$ cat src/rtl/snake_game_ctrl.sv
`default_nettype none
// +----------------------------------------------------------------------+
// | Module   : snake_game_ctrl                                            |
// | Brief    : Snake game flow FSM: heading control, step timing, wall   |
// |            look-ahead, food scoring and grow pulses.                  |
// | Revision : 1.0  initial release                                       |
// +----------------------------------------------------------------------+
module snake_game_ctrl #(
   parameter int STEP_PERIOD = 4,
   parameter int STEP_SIZE   = 4,
   parameter int X_MIN       = 2,
   parameter int X_MAX       = 639,
   parameter int Y_MIN       = 2,
   parameter int Y_MAX       = 479,
   parameter int SCORE_W     = 8
) (
   input  logic               frame_clk,
   input  logic               Reset,
   input  logic [7:0]         keycode,
   input  logic [9:0]         head_x,
   input  logic [9:0]         head_y,
   input  logic [9:0]         head_s,
   input  logic               food_hit,
   output logic [1:0]         state,
   output logic [1:0]         dir,
   output logic               step,
   output logic [9:0]         motion_x,
   output logic [9:0]         motion_y,
   output logic               grow,
   output logic [SCORE_W-1:0] score,
   output logic               game_over
);

   typedef enum logic [1:0] {
      S_IDLE = 2'd0,
      S_RUN  = 2'd1,
      S_DEAD = 2'd2
   } state_t;

   localparam logic [1:0] c_DIR_RIGHT = 2'd0;
   localparam logic [1:0] c_DIR_LEFT  = 2'd1;
   localparam logic [1:0] c_DIR_DOWN  = 2'd2;
   localparam logic [1:0] c_DIR_UP    = 2'd3;

   localparam logic [7:0] c_KEY_A     = 8'h04;
   localparam logic [7:0] c_KEY_D     = 8'h07;
   localparam logic [7:0] c_KEY_S     = 8'h16;
   localparam logic [7:0] c_KEY_W     = 8'h1A;
   localparam logic [7:0] c_KEY_SPACE = 8'h2C;

   localparam int                 c_CNT_W    = $clog2(STEP_PERIOD);
   localparam logic [c_CNT_W-1:0] c_CNT_LAST = c_CNT_W'(STEP_PERIOD - 1);

   localparam logic signed [11:0] c_STEP  = 12'(STEP_SIZE);
   localparam logic signed [11:0] c_X_MIN = 12'(X_MIN);
   localparam logic signed [11:0] c_X_MAX = 12'(X_MAX);
   localparam logic signed [11:0] c_Y_MIN = 12'(Y_MIN);
   localparam logic signed [11:0] c_Y_MAX = 12'(Y_MAX);
   localparam logic [9:0]         c_POS   = 10'(STEP_SIZE);
   localparam logic [9:0]         c_NEG   = 10'(-STEP_SIZE);
   localparam logic [SCORE_W-1:0] c_SCORE_MAX = {SCORE_W{1'b1}};

   state_t               r_state,  w_state_nxt;
   logic [1:0]           r_dir,    w_dir_nxt;
   logic [1:0]           r_pend,   w_pend_nxt;
   logic                 r_step,   w_step_nxt;
   logic [9:0]           r_mx,     w_mx_nxt;
   logic [9:0]           r_my,     w_my_nxt;
   logic                 r_grow,   w_grow_nxt;
   logic [SCORE_W-1:0]   r_score,  w_score_nxt;
   logic                 r_go,     w_go_nxt;
   logic [c_CNT_W-1:0]   r_cnt,    w_cnt_nxt;
   logic                 r_hit_d;

   logic                 w_key_ok;
   logic [1:0]           w_key_dir;
   logic                 w_food_rise;
   logic                 w_due;
   logic                 w_fatal;
   logic [1:0]           w_ref_dir;
   logic signed [11:0]   w_hx, w_hy, w_hs;
   logic signed [11:0]   w_next, w_lo, w_hi;
   logic [9:0]           w_dx, w_dy;

   always_comb begin
      w_key_ok  = 1'b1;
      w_key_dir = c_DIR_RIGHT;
      case (keycode)
         c_KEY_D: w_key_dir = c_DIR_RIGHT;
         c_KEY_A: w_key_dir = c_DIR_LEFT;
         c_KEY_S: w_key_dir = c_DIR_DOWN;
         c_KEY_W: w_key_dir = c_DIR_UP;
         default: w_key_ok  = 1'b0;
      endcase
   end

   assign w_hx        = {2'b00, head_x};
   assign w_hy        = {2'b00, head_y};
   assign w_hs        = {2'b00, head_s};
   assign w_food_rise = food_hit & ~r_hit_d;
   assign w_due       = (r_state == S_RUN) && (r_cnt == c_CNT_LAST);

   // Look-ahead: where the head would land if the pending heading were stepped now
   always_comb begin
      w_next = w_hx + c_STEP;
      w_lo   = c_X_MIN;
      w_hi   = c_X_MAX;
      w_dx   = c_POS;
      w_dy   = 10'd0;
      case (r_pend)
         c_DIR_RIGHT: begin
            w_next = w_hx + c_STEP;
            w_dx   = c_POS;
         end
         c_DIR_LEFT: begin
            w_next = w_hx - c_STEP;
            w_dx   = c_NEG;
         end
         c_DIR_DOWN: begin
            w_next = w_hy + c_STEP;
            w_lo   = c_Y_MIN;
            w_hi   = c_Y_MAX;
            w_dx   = 10'd0;
            w_dy   = c_POS;
         end
         default: begin
            w_next = w_hy - c_STEP;
            w_lo   = c_Y_MIN;
            w_hi   = c_Y_MAX;
            w_dx   = 10'd0;
            w_dy   = c_NEG;
         end
      endcase
   end

   assign w_fatal   = ((w_next + w_hs) >= w_hi) || ((w_next - w_hs) <= w_lo);
   // On a step edge the new heading is the pending one, so legality is judged against it
   assign w_ref_dir = (w_due && !w_fatal) ? r_pend : r_dir;

   always_comb begin
      w_state_nxt = r_state;
      w_dir_nxt   = r_dir;
      w_pend_nxt  = r_pend;
      w_step_nxt  = 1'b0;
      w_mx_nxt    = r_mx;
      w_my_nxt    = r_my;
      w_grow_nxt  = 1'b0;
      w_score_nxt = r_score;
      w_go_nxt    = r_go;
      w_cnt_nxt   = r_cnt;
      case (r_state)
         S_IDLE: begin
            w_cnt_nxt = '0;
            w_mx_nxt  = 10'd0;
            w_my_nxt  = 10'd0;
            if (w_key_ok) begin
               w_dir_nxt   = w_key_dir;
               w_pend_nxt  = w_key_dir;
               w_state_nxt = S_RUN;
            end
         end
         S_RUN: begin
            if (w_key_ok && (w_key_dir[1] != w_ref_dir[1])) begin
               w_pend_nxt = w_key_dir;
            end
            if (w_due) begin
               w_cnt_nxt = '0;
            end else begin
               w_cnt_nxt = r_cnt + c_CNT_W'(1);
            end
            if (w_due && w_fatal) begin
               w_state_nxt = S_DEAD;
               w_go_nxt    = 1'b1;
               w_mx_nxt    = 10'd0;
               w_my_nxt    = 10'd0;
            end else begin
               if (w_due) begin
                  w_step_nxt = 1'b1;
                  w_dir_nxt  = r_pend;
                  w_mx_nxt   = w_dx;
                  w_my_nxt   = w_dy;
               end
               if (w_food_rise) begin
                  w_grow_nxt = 1'b1;
                  if (r_score != c_SCORE_MAX) begin
                     w_score_nxt = r_score + SCORE_W'(1);
                  end
               end
            end
         end
         S_DEAD: begin
            w_cnt_nxt = '0;
            w_mx_nxt  = 10'd0;
            w_my_nxt  = 10'd0;
            if (keycode == c_KEY_SPACE) begin
               w_state_nxt = S_IDLE;
               w_score_nxt = '0;
               w_go_nxt    = 1'b0;
               w_dir_nxt   = c_DIR_RIGHT;
               w_pend_nxt  = c_DIR_RIGHT;
            end
         end
         default: begin
            w_state_nxt = S_IDLE;
         end
      endcase
   end

   always_ff @(posedge frame_clk or posedge Reset) begin
      if (Reset) begin
         r_state <= S_IDLE;
         r_dir   <= c_DIR_RIGHT;
         r_pend  <= c_DIR_RIGHT;
         r_step  <= 1'b0;
         r_mx    <= 10'd0;
         r_my    <= 10'd0;
         r_grow  <= 1'b0;
         r_score <= '0;
         r_go    <= 1'b0;
         r_cnt   <= '0;
         r_hit_d <= 1'b0;
      end else begin
         r_state <= w_state_nxt;
         r_dir   <= w_dir_nxt;
         r_pend  <= w_pend_nxt;
         r_step  <= w_step_nxt;
         r_mx    <= w_mx_nxt;
         r_my    <= w_my_nxt;
         r_grow  <= w_grow_nxt;
         r_score <= w_score_nxt;
         r_go    <= w_go_nxt;
         r_cnt   <= w_cnt_nxt;
         r_hit_d <= food_hit;
      end
   end

   assign state     = r_state;
   assign dir       = r_dir;
   assign step      = r_step;
   assign motion_x  = r_mx;
   assign motion_y  = r_my;
   assign grow      = r_grow;
   assign score     = r_score;
   assign game_over = r_go;

endmodule
`default_nettype wire

$ cat config.mk
export PLATFORM = ihp-sg13g2
export DESIGN_NAME = snake_game_ctrl
export DESIGN_NICKNAME = d
export VERILOG_FILES = /design/src/rtl/snake_game_ctrl.sv
export SDC_FILE = /design/constraint.sdc
export NUM_CORES = 1
export LEC_CHECK = 0
export ABC_AREA = 1
export BUFFER_PORTS_ARGS = -buffer_cell sg13g2_buf_2
export CORE_MARGIN = 20
export CORE_UTILIZATION = 60
export CTS_CLUSTER_SIZE = 5
export DETAILED_ROUTE_END_ITERATION = 16
export PLACE_DENSITY = 0.89
export SYNTH_ARGS = -nofsm -noshare
export SYNTH_HDL_FRONTEND = slang
export SYNTH_SLANG_ARGS = --single-unit
$ cat constraint.sdc
create_clock -name frame_clk -period 5.4 [get_ports frame_clk]
set_input_delay 0.27 -clock frame_clk [delete_from_list [all_inputs] [get_ports frame_clk]]
set_output_delay 0.27 -clock frame_clk [all_outputs]
set_load 0.05 [all_outputs]
==> results.json, run 1 <==
{
  "ys_seq_elements": 24,
  "cp.required_ns": 5.46,
  "insertion_delay_ns": 0.19,
  "rsz0062_at_grt": "false",
  "min_period_over_period_pct": 56.84,
  "top_layer": "Metal4",
  "via_count": 2779,
  "clockPowerShare_pct": 9.8,
  "num-fill-cells": 388,
  "metal4_length_um": 266,
  "wl_metal2_mm": 4.701,
  "fin_hold_ws_ns": 0.1748,
  "pre_cts_slack_ns": 2.362,
  "cp_data_arrival_time_ns": 3.13,
  "firstDrtPassIters": 4,
  "synth.distinct_cells": 30,
  "cp-end-kind": "flop",
  "status": "finished, final reports clean",
  "power_density_nw_per_um2": 135.1,
  "grt_overflow": 0,
  "ys_warn_count": 1,
  "min_period_ns": 3.069,
  "cts_resized": 0,
  "grtUsageTotal_pct": 7.854,
  "vias_per_cell": 5.558,
  "drive_gt1_share_pct": 21.20,
  "synth_area_um2": 4632,
  "p_leak_uw": 0.1510,
  "numCtsBuffers": 5,
  "port-buffer-count": 71,
  "cp-start-kind": "flop",
  "drt_iter0_drc": 124,
  "antennaDiodeCount": 0,
  "hpwlAfterDp_mm": 8.091,
  "worst_pin_slew_ns": 0.3383,
  "clock_skew_ns": 0.003915,
  "drv_fanout": 0,
  "fp-row-count": 22,
  "hold_viol": 0,
  "ctsHoldBuffers": 0,
  "path_class": "reg2reg",
  "die_w_um": 127.9,
  "wl_metal3_mm": 4.399,
  "setup_ws_ns": 2.331,
  "fmax_mhz": 325.8,
  "n_tap_cell": 0,
  "min_path_type": "in2reg",
  "fin_cells": 500,
  "power_switching_uw": 268.4,
  "areaGrowthSynthToFinish_pct": 13.00,
  "syn_avg_cell_area_um2": 10.70,
  "core_um2": 7265,
  "antenna_found_initial": 0,
  "cts_tree": "done",
  "grt_pass1_vias": 2689,
  "cts_setup_buffers": 0,
  "ios": 76,
  "internal_power_uw": 438.7,
  "pwr-share-comb_pct": 44.2,
  "dieArea_um2": 16350,
  "maxSlewHeadroom_pct": 86.51,
  "seqCellArea_um2": 1176,
  "drcViolationCount": 0,
  "vdd_drop_max_uv": 1594,
  "fin_nets": 543,
  "tns_ns": 0,
  "grt_max_degree": 9,
  "h-tree-depth": 2,
  "synthCells": 433,
  "pwr-share-seq_pct": 46.0,
  "setup_violations": 0,
  "grt_pass1_wl_mm": 14.89,
  "crit_fanout": 8,
  "ctsLongestPathBuffers": 2,
  "switching_share_pct": 37.94,
  "postRouteAntennaNets": 0,
  "drv_slew": 0,
  "drv_cap": 0,
  "cts_sinks": 24,
  "die_h_um": 127.9,
  "start_util_pct": 63.76,
  "clk_pin_slew_ns": 0.04,
  "multi_input_area_um2": 2879,
  "seq_area_frac_synth_pct": 25.38,
  "routedWlPerCell_um": 18.73,
  "gp_congestion": 0.5324,
  "totalWireLength_mm": 9.367,
  "clockRootBuffer": "buf_4",
  "place_inst": 495
}
worst max-delay path, stage by stage, from the launching register on:
cell and delay [ns]:
dfrbpq_1 0.22, buf_1 0.21, buf_1 0.20, nand3_1 0.11, nand2_1 0.07, nand2_1 0.10, nor2_2 0.08, nand2b_2 0.07
nor2_2 0.08, nand3_1 0.13, xor2_1 0.13, o21ai_1 0.19, xnor2_1 0.23, nand2_1 0.13, nand2_1 0.06, nand2_1 0.05
nand2_1 0.05, nand2_2 0.05, o21ai_1 0.29, nand2_2 0.14, nor2_2 0.15, nand4_1 0.12, o21ai_1 0.06
synth_stat cells:
master / n / area share, %
tielo: 1 / 0.16
nor2_1: 30 / 4.7
nand4_1: 1 / 0.24
o21ai_1: 29 / 5.7
a21oi_1: 12 / 2.4
nand3b_1: 3 / 0.82
nand3_1: 42 / 8.2
nor4_1: 4 / 0.94
buf_1: 17 / 2.7
xnor2_1: 17 / 5.3
inv_4: 2 / 0.47
inv_2: 3 / 0.47
or2_1: 2 / 0.39
nand2b_2: 2 / 0.63
a21oi_2: 2 / 0.63
nand2_1: 118 / 18
dfrbpq_1: 24 / 25
nor2b_1: 6 / 1.2
a22oi_1: 8 / 1.9
a21o_1: 3 / 0.82
nand2_2: 15 / 3.5
buf_8: 3 / 1.5
mux2_1: 1 / 0.39
inv_1: 61 / 7.2
and3_1: 1 / 0.27
and2_1: 2 / 0.39
xor2_1: 3 / 0.94
nor2_2: 6 / 1.4
nor3_1: 6 / 1.2
nand2b_1: 9 / 1.8
stage by stage:
stage               cell area (um2)  total power [uW]  utilization [%]
floorplan                      4654             557.7                -
global placement               5162             630.3            71.05
detailed placement             5162             639.6            71.05
CTS                            5235             710.3            72.05
global route                   5235             749.3            72.05
finish                         5235             707.3            72.05
power by group through the flow:
stage | registers [uW] | clock network, uW | logic [uW]
detailed placement | 329 | 0 | 311
global placement | 327 | 0 | 303
global route | 328 | 77.2 | 344
floorplan | 389 | 0 | 169
finish | 325 | 69.5 | 312
CTS | 325 | 71.0 | 314
area by class of cell:
class                           instances  area share, %
Multi-Input combinational cell        322          55.01
Sequential cell                        24          22.46
Timing Repair Buffer                   79          13.41
Inverter                               66          7.175
Clock buffer                            5          1.386
Tie cell                                4         0.5546
metal layers:
| metal | up-vias | global-route usage, % |
|---|---|---|
| Metal5 | - | 0 |
| Metal4 | 0 | 0 |
| Metal3 | 59 | 13.28 |
| Metal2 | 1220 | 18.77 |
| Metal1 | 1500 | - |
layout by cell type (no fill, tap or decap), drive strengths merged:
| cell | n |
|---|---|
| a21oi | 14 |
| a21o | 3 |
| nand3 | 42 |
| xor2 | 3 |
| nand4 | 1 |
| nor2b | 6 |
| and2 | 2 |
| dfrbpq | 24 |
| o21ai | 29 |
| nand3b | 3 |
| nor4 | 4 |
| xnor2 | 17 |
| nand2b | 11 |
| nand2 | 133 |
| or2 | 2 |
| nor3 | 6 |
| nor2 | 36 |
| buf | 84 |
| tielo | 4 |
| inv | 66 |
| and3 | 1 |
| mux2 | 1 |
| a22oi | 8 |
path summary, 6_finish.rpt:
| kind | start | end | slack [ns] | cells past startpoint |
|---|---|---|---|---|
| worst min register to register | r_cnt[1]$_DFFE_PP0P_ | r_cnt[1]$_DFFE_PP0P_ | 0.29 | 2 |
| min in group asynchronous | Reset | motion_x[8]$_DFFE_PP0P_ | 0.54 | 3 |
| worst min-delay path | food_hit | r_hit_d$_DFF_PP0_ | 0.17 | 1 |
| worst max register to register | r_pend[1]$_DFFE_PP0P_ | score[2]$_DFFE_PP0P_ | 2.33 | 22 |
| worst max-delay path | r_pend[1]$_DFFE_PP0P_ | score[2]$_DFFE_PP0P_ | 2.33 | 22 |
| max in group asynchronous | Reset | score[4]$_DFFE_PP0P_ | 4.80 | 3 |
registers in the layout (all words and copies together) (netlist names):
signal     flops
dir            2
r_hit_d        1
r_cnt          2
r_pend         2
game_over      1
motion_y       2
score          8
motion_x       2
grow           1
step           1
state          2
logic make-up after synthesis:
logic type,Yosys count,share of synthesized area [%]
other,1,0.1567
flip-flops,24,25.38
XOR/XNOR,20,6.268
buffers and inverters,86,12.30
AO/OA/AOI/OAI,54,11.35
multiplexers,1,0.3917
AND/OR/NAND/NOR,247,44.15
Power figures use the tool's default switching activity.
==> run 2, diff against run 1 <==
- CORE_UTILIZATION: 60 -> 56
- PLACE_DENSITY: 0.89 -> 0.84
- clock period: 5.4 -> 3.2 ns (I/O delays scaled with it)
==> results.json, run 2 (same netlist as run 1, synthesis figures left out) <==
{
  "port-buffer-count": 71,
  "power_density_nw_per_um2": 227.7,
  "antennaDiodeCount": 0,
  "clockRootBuffer": "buf_4",
  "clk_pin_slew_ns": 0.05,
  "min_to": "r_hit_d$_DFF_PP0_",
  "vias_per_cell": 5.496,
  "internal_power_uw": 743.3,
  "rsz0062_at_grt": "false",
  "clock_skew_ns": 0.006550,
  "p_leak_uw": 0.1816,
  "seqCellArea_um2": 1176,
  "drive_gt1_share_pct": 21.23,
  "ctsLongestPathBuffers": 2,
  "hpwlAfterDp_mm": 8.291,
  "reg2reg_depth": 29,
  "min_period_ns": 2.874,
  "critPathMaxStageDelay_ns": 0.28,
  "grt_pass1_wl_mm": 15.60,
  "num-fill-cells": 469,
  "grt_pass1_vias": 2733,
  "n_tap_cell": 0,
  "numCtsBuffers": 5,
  "cts_sinks": 24,
  "die_h_um": 131.0,
  "clockPowerShare_pct": 9.9,
  "ios": 76,
  "status": "finished, final reports clean",
  "min_path_type": "in2reg",
  "vdd_drop_max_uv": 976.9,
  "cts_resized": 0,
  "fmax_mhz": 348.0,
  "drcViolationCount": 0,
  "pwr-share-comb_pct": 44.3,
  "switching_share_pct": 37.99,
  "reg2reg_to": "r_pend[1]$_DFFE_PP0P_",
  "via_count": 2770,
  "maxSlewHeadroom_pct": 88.68,
  "multi_input_area_um2": 2879,
  "grt_overflow": 0,
  "fin_nets": 547,
  "fp-row-count": 23,
  "path_class": "reg2reg",
  "largest_reg_flops": 8,
  "firstDrtPassIters": 4,
  "tns_ns": 0,
  "postRouteAntennaNets": 0,
  "drv_cap": 0,
  "pwr-share-seq_pct": 45.8,
  "grtUsageTotal_pct": 7.656,
  "routedWlPerCell_um": 19.16,
  "cts_tree": "done",
  "totalWireLength_mm": 9.659,
  "crit_fanout": 8,
  "setup_violations": 0,
  "core_um2": 7887,
  "cp-end-kind": "flop",
  "reg2reg_slack_ns": 0.33,
  "fin_hold_ws_ns": 0.06330,
  "drv_fanout": 0,
  "layout_commonest_cell": "nand2_1",
  "antenna_found_initial": 0,
  "cp_slowest_cell": "dfrbpq_1",
  "power_switching_uw": 455.5,
  "grt_max_degree": 9,
  "hold_viol": 0,
  "h-tree-depth": 2,
  "ctsHoldBuffers": 0,
  "worst_pin_slew_ns": 0.2839,
  "layout_common_cells": "118 x nand2_1, 72 x buf_2, 61 x inv_1",
  "cp-start-kind": "flop",
  "insertion_delay_ns": 0.19,
  "drt_iter0_drc": 122,
  "cts_setup_buffers": 0,
  "die_w_um": 131.0,
  "min_path_cells": 1,
  "path_common_cell": "nand2_1",
  "r2r_start": "r_pend[0]$_DFFE_PP0P_",
  "areaGrowthSynthToFinish_pct": 13.67,
  "min_period_over_period_pct": 89.80,
  "drv_slew": 0,
  "cp_data_arrival_time_ns": 2.95,
  "worstHoldStart": "food_hit",
  "cp.required_ns": 3.27,
  "gp_congestion": 0.5752,
  "start_util_pct": 58.73,
  "dieArea_um2": 17150
}
[run 2: power groups by stage]
stage / sequential (uW) / combinational (uW) / clock [uW]
2_1_floorplan: 656 / 285 / 0
3_5_place_dp: 554 / 524 / 0
6_report: 549 / 531 / 119
3_3_place_gp: 551 / 512 / 0
4_1_cts: 549 / 528 / 121
5_1_grt: 553 / 583 / 131
[run 2: worst max path at each step]
| stage | endpoint | from | slack, ns | cells past startpoint |
|---|---|---|---|---|
| 6_report | r_pend[1]$_DFFE_PP0P_ | r_pend[0]$_DFFE_PP0P_ | 0.33 | 29 |
| 3_3_place_gp | score[2]$_DFFE_PP0P_ | r_pend[0]$_DFFE_PP0P_ | 0.42 | 27 |
| 5_1_grt | r_pend[1]$_DFFE_PP0P_ | r_pend[0]$_DFFE_PP0P_ | 0.04 | 29 |
| 3_5_place_dp | score[2]$_DFFE_PP0P_ | r_pend[0]$_DFFE_PP0P_ | 0.30 | 27 |
| 2_1_floorplan | score[2]$_DFFE_PP0P_ | r_pend[0]$_DFFE_PP0P_ | 0.89 | 23 |
| 4_1_cts | score[2]$_DFFE_PP0P_ | r_pend[0]$_DFFE_PP0P_ | 0.27 | 27 |
[run 2: cell type report]
type | instances | share of cell area [%]
clock buffer | 5 | 1.378
inverter | 66 | 7.133
multi-input combinational | 322 | 54.69
sequential | 24 | 22.33
tie | 4 | 0.5513
timing repair buffer | 83 | 13.92
[run 2: worst max-delay path: cells and delay by family (launching register included)]
family,cells,cell delay [ns]
and+or+nand+nor,27,2.24
DFF,1,0.28
buffers and inverters,2,0.24
[run 2: layer usage]
layer	routed length, um	global-route usage (%)
Metal4	145	0
Metal5	0	0
Metal2	4963	18.23
Metal3	4550	13.02
[run 2: through the flow]
stage / power, uW / std cells / setup WS, ns / instance area (um2) / utilization, %
detailed placement: 1078 / 496 / 0.2986 / 5169 / 65.54
global route: 1267 / 504 / 0.04349 / 5265 / 66.76
floorplan: 941.1 / 436 / 0.8858 / 4654 / -
finish: 1199 / 504 / 0.3264 / 5265 / 66.76
CTS: 1198 / 501 / 0.2671 / 5242 / 66.46
global placement: 1063 / 496 / 0.4160 / 5169 / 65.54
==> run 3, diff against run 2 <==
- CORE_UTILIZATION: 56 -> 60
- PLACE_DENSITY: 0.84 -> 0.89
- clock period: 3.2 -> 3.42 ns (I/O delays scaled with it)
==> results.json, run 3 (same netlist as run 1, synthesis figures left out) <==
{
  "status": "finished, final reports clean",
  "tns_ns": 0,
  "path_class": "reg2reg",
  "cts_sinks": 24,
  "clockRootBuffer": "buf_4",
  "largest_reg_flops": 8,
  "firstDrtPassIters": 4,
  "rsz0062_at_grt": "false",
  "ctsHoldBuffers": 0,
  "grtUsageTotal_pct": 7.860,
  "numCtsBuffers": 5,
  "grt_max_degree": 9,
  "areaGrowthSynthToFinish_pct": 13.51,
  "drcViolationCount": 0,
  "via_count": 2738,
  "n_tap_cell": 0,
  "postRouteAntennaNets": 0,
  "vias_per_cell": 5.443,
  "die_w_um": 127.9,
  "layout_commonest_cell": "nand2_1",
  "start_util_pct": 63.76,
  "fmax_mhz": 335.0,
  "hold_viol": 0,
  "min_path_type": "in2reg",
  "dieArea_um2": 16350,
  "ctsLongestPathBuffers": 2,
  "clock_skew_ns": 0.003670,
  "hpwlAfterDp_mm": 8.256,
  "grt_pass1_wl_mm": 14.98,
  "crit_fanout": 8,
  "drv_slew": 0,
  "cts_tree": "done",
  "drv_cap": 0,
  "die_h_um": 127.9,
  "drv_fanout": 0,
  "min_period_ns": 2.985,
  "layout_common_cells": "118 x nand2_1, 72 x buf_2, 61 x inv_1",
  "cp-end-kind": "flop",
  "num-fill-cells": 393,
  "maxSlewHeadroom_pct": 88.68,
  "p_leak_uw": 0.1486,
  "routedWlPerCell_um": 19.01,
  "drive_gt1_share_pct": 21.27,
  "place_inst": 495,
  "cp.required_ns": 3.47,
  "core_um2": 7265,
  "min_period_over_period_pct": 87.29,
  "fin_nets": 546,
  "cts_resized": 0,
  "power_density_nw_per_um2": 213.6,
  "clk_pin_slew_ns": 0.05,
  "grt_overflow": 0,
  "fin_cells": 503,
  "antenna_found_initial": 0,
  "insertion_delay_ns": 0.19,
  "cp_data_arrival_time_ns": 3.04,
  "port-buffer-count": 71,
  "totalWireLength_mm": 9.562,
  "gp_congestion": 0.5302,
  "vdd_drop_max_uv": 5153,
  "worst_pin_slew_ns": 0.2839,
  "fp-row-count": 22,
  "antennaDiodeCount": 0,
  "total_power_uw": 1123,
  "drt_iter0_drc": 115,
  "setup_violations": 0,
  "cts_setup_buffers": 0,
  "cp-start-kind": "flop",
  "grt_pass1_vias": 2676,
  "ios": 76,
  "h-tree-depth": 2
}
-- run 3: per-stage QoR --
| step | cell area (um2) | utilization, % | hold WS (ns) | worst slack (ns) |
|---|---|---|---|---|
| 3_3_place_gp | 5162 | 71.05 | 0.2714 | 0.5171 |
| 6_report | 5258 | 72.38 | 0.08139 | 0.4347 |
| 3_5_place_dp | 5162 | 71.05 | 0.2749 | 0.3753 |
| 5_1_grt | 5258 | 72.38 | 0.06518 | 0.1658 |
| 4_1_cts | 5235 | 72.05 | 0.07564 | 0.3040 |
| 2_1_floorplan | 4654 | - | 0.2032 | 1.106 |
-- run 3: worst paths after layout --
kind                                             from              endpoint  slack (ns)  cells past startpoint
min in group asynchronous                       Reset  score[4]$_DFFE_PP0P_        0.24                      2
max in group asynchronous                       Reset  score[1]$_DFFE_PP0P_        2.64                      4
worst min-delay path                         food_hit     r_hit_d$_DFF_PP0_        0.08                      1
worst max-delay path            r_pend[0]$_DFFE_PP0P_  score[2]$_DFFE_PP0P_        0.43                     25
worst min register to register   r_cnt[1]$_DFFE_PP0P_  r_cnt[1]$_DFFE_PP0P_        0.29                      2
worst max register to register  r_pend[0]$_DFFE_PP0P_  score[2]$_DFFE_PP0P_        0.43                     25
-- run 3: metal layers --
metal | global-route usage, % | wire [um]
Metal5 | 0 | 0
Metal4 | 0 | 165
Metal3 | 13.30 | 4464
Metal2 | 18.77 | 4931
-- run 3: power by group --
group	internal (uW)	switching (uW)
Combinational	160	338
Sequential	481	33.0
Clock	53.9	56.9
-- run 3: layout make-up --
type	count	area, um2	share of cell area (%)
Multi-Input combinational cell	322	2879	54.76
Timing Repair Buffer	82	725.8	13.80
Tie cell	4	29.03	0.5521
Clock buffer	5	72.58	1.380
Inverter	66	375.6	7.143
Sequential cell	24	1176	22.36
-- run 3: critical path, cell delays in order (launching register included) --
cell	delay, ns
dfrbpq_1	0.26
inv_4	0.04
buf_1	0.16
buf_1	0.19
nand3_1	0.11
nand2_2	0.06
inv_2	0.04
nor2_2	0.06
nand2b_2	0.07
nor2_2	0.09
nand3_1	0.14
xor2_1	0.13
o21ai_1	0.20
xnor2_1	0.19
inv_2	0.07
nand3_1	0.12
nand2_2	0.07
nand2_1	0.07
nand2_1	0.06
nand2_2	0.05
o21ai_1	0.10
buf_2	0.13
nand2_2	0.08
nor2_2	0.14
nand4_1	0.15
o21ai_1	0.07
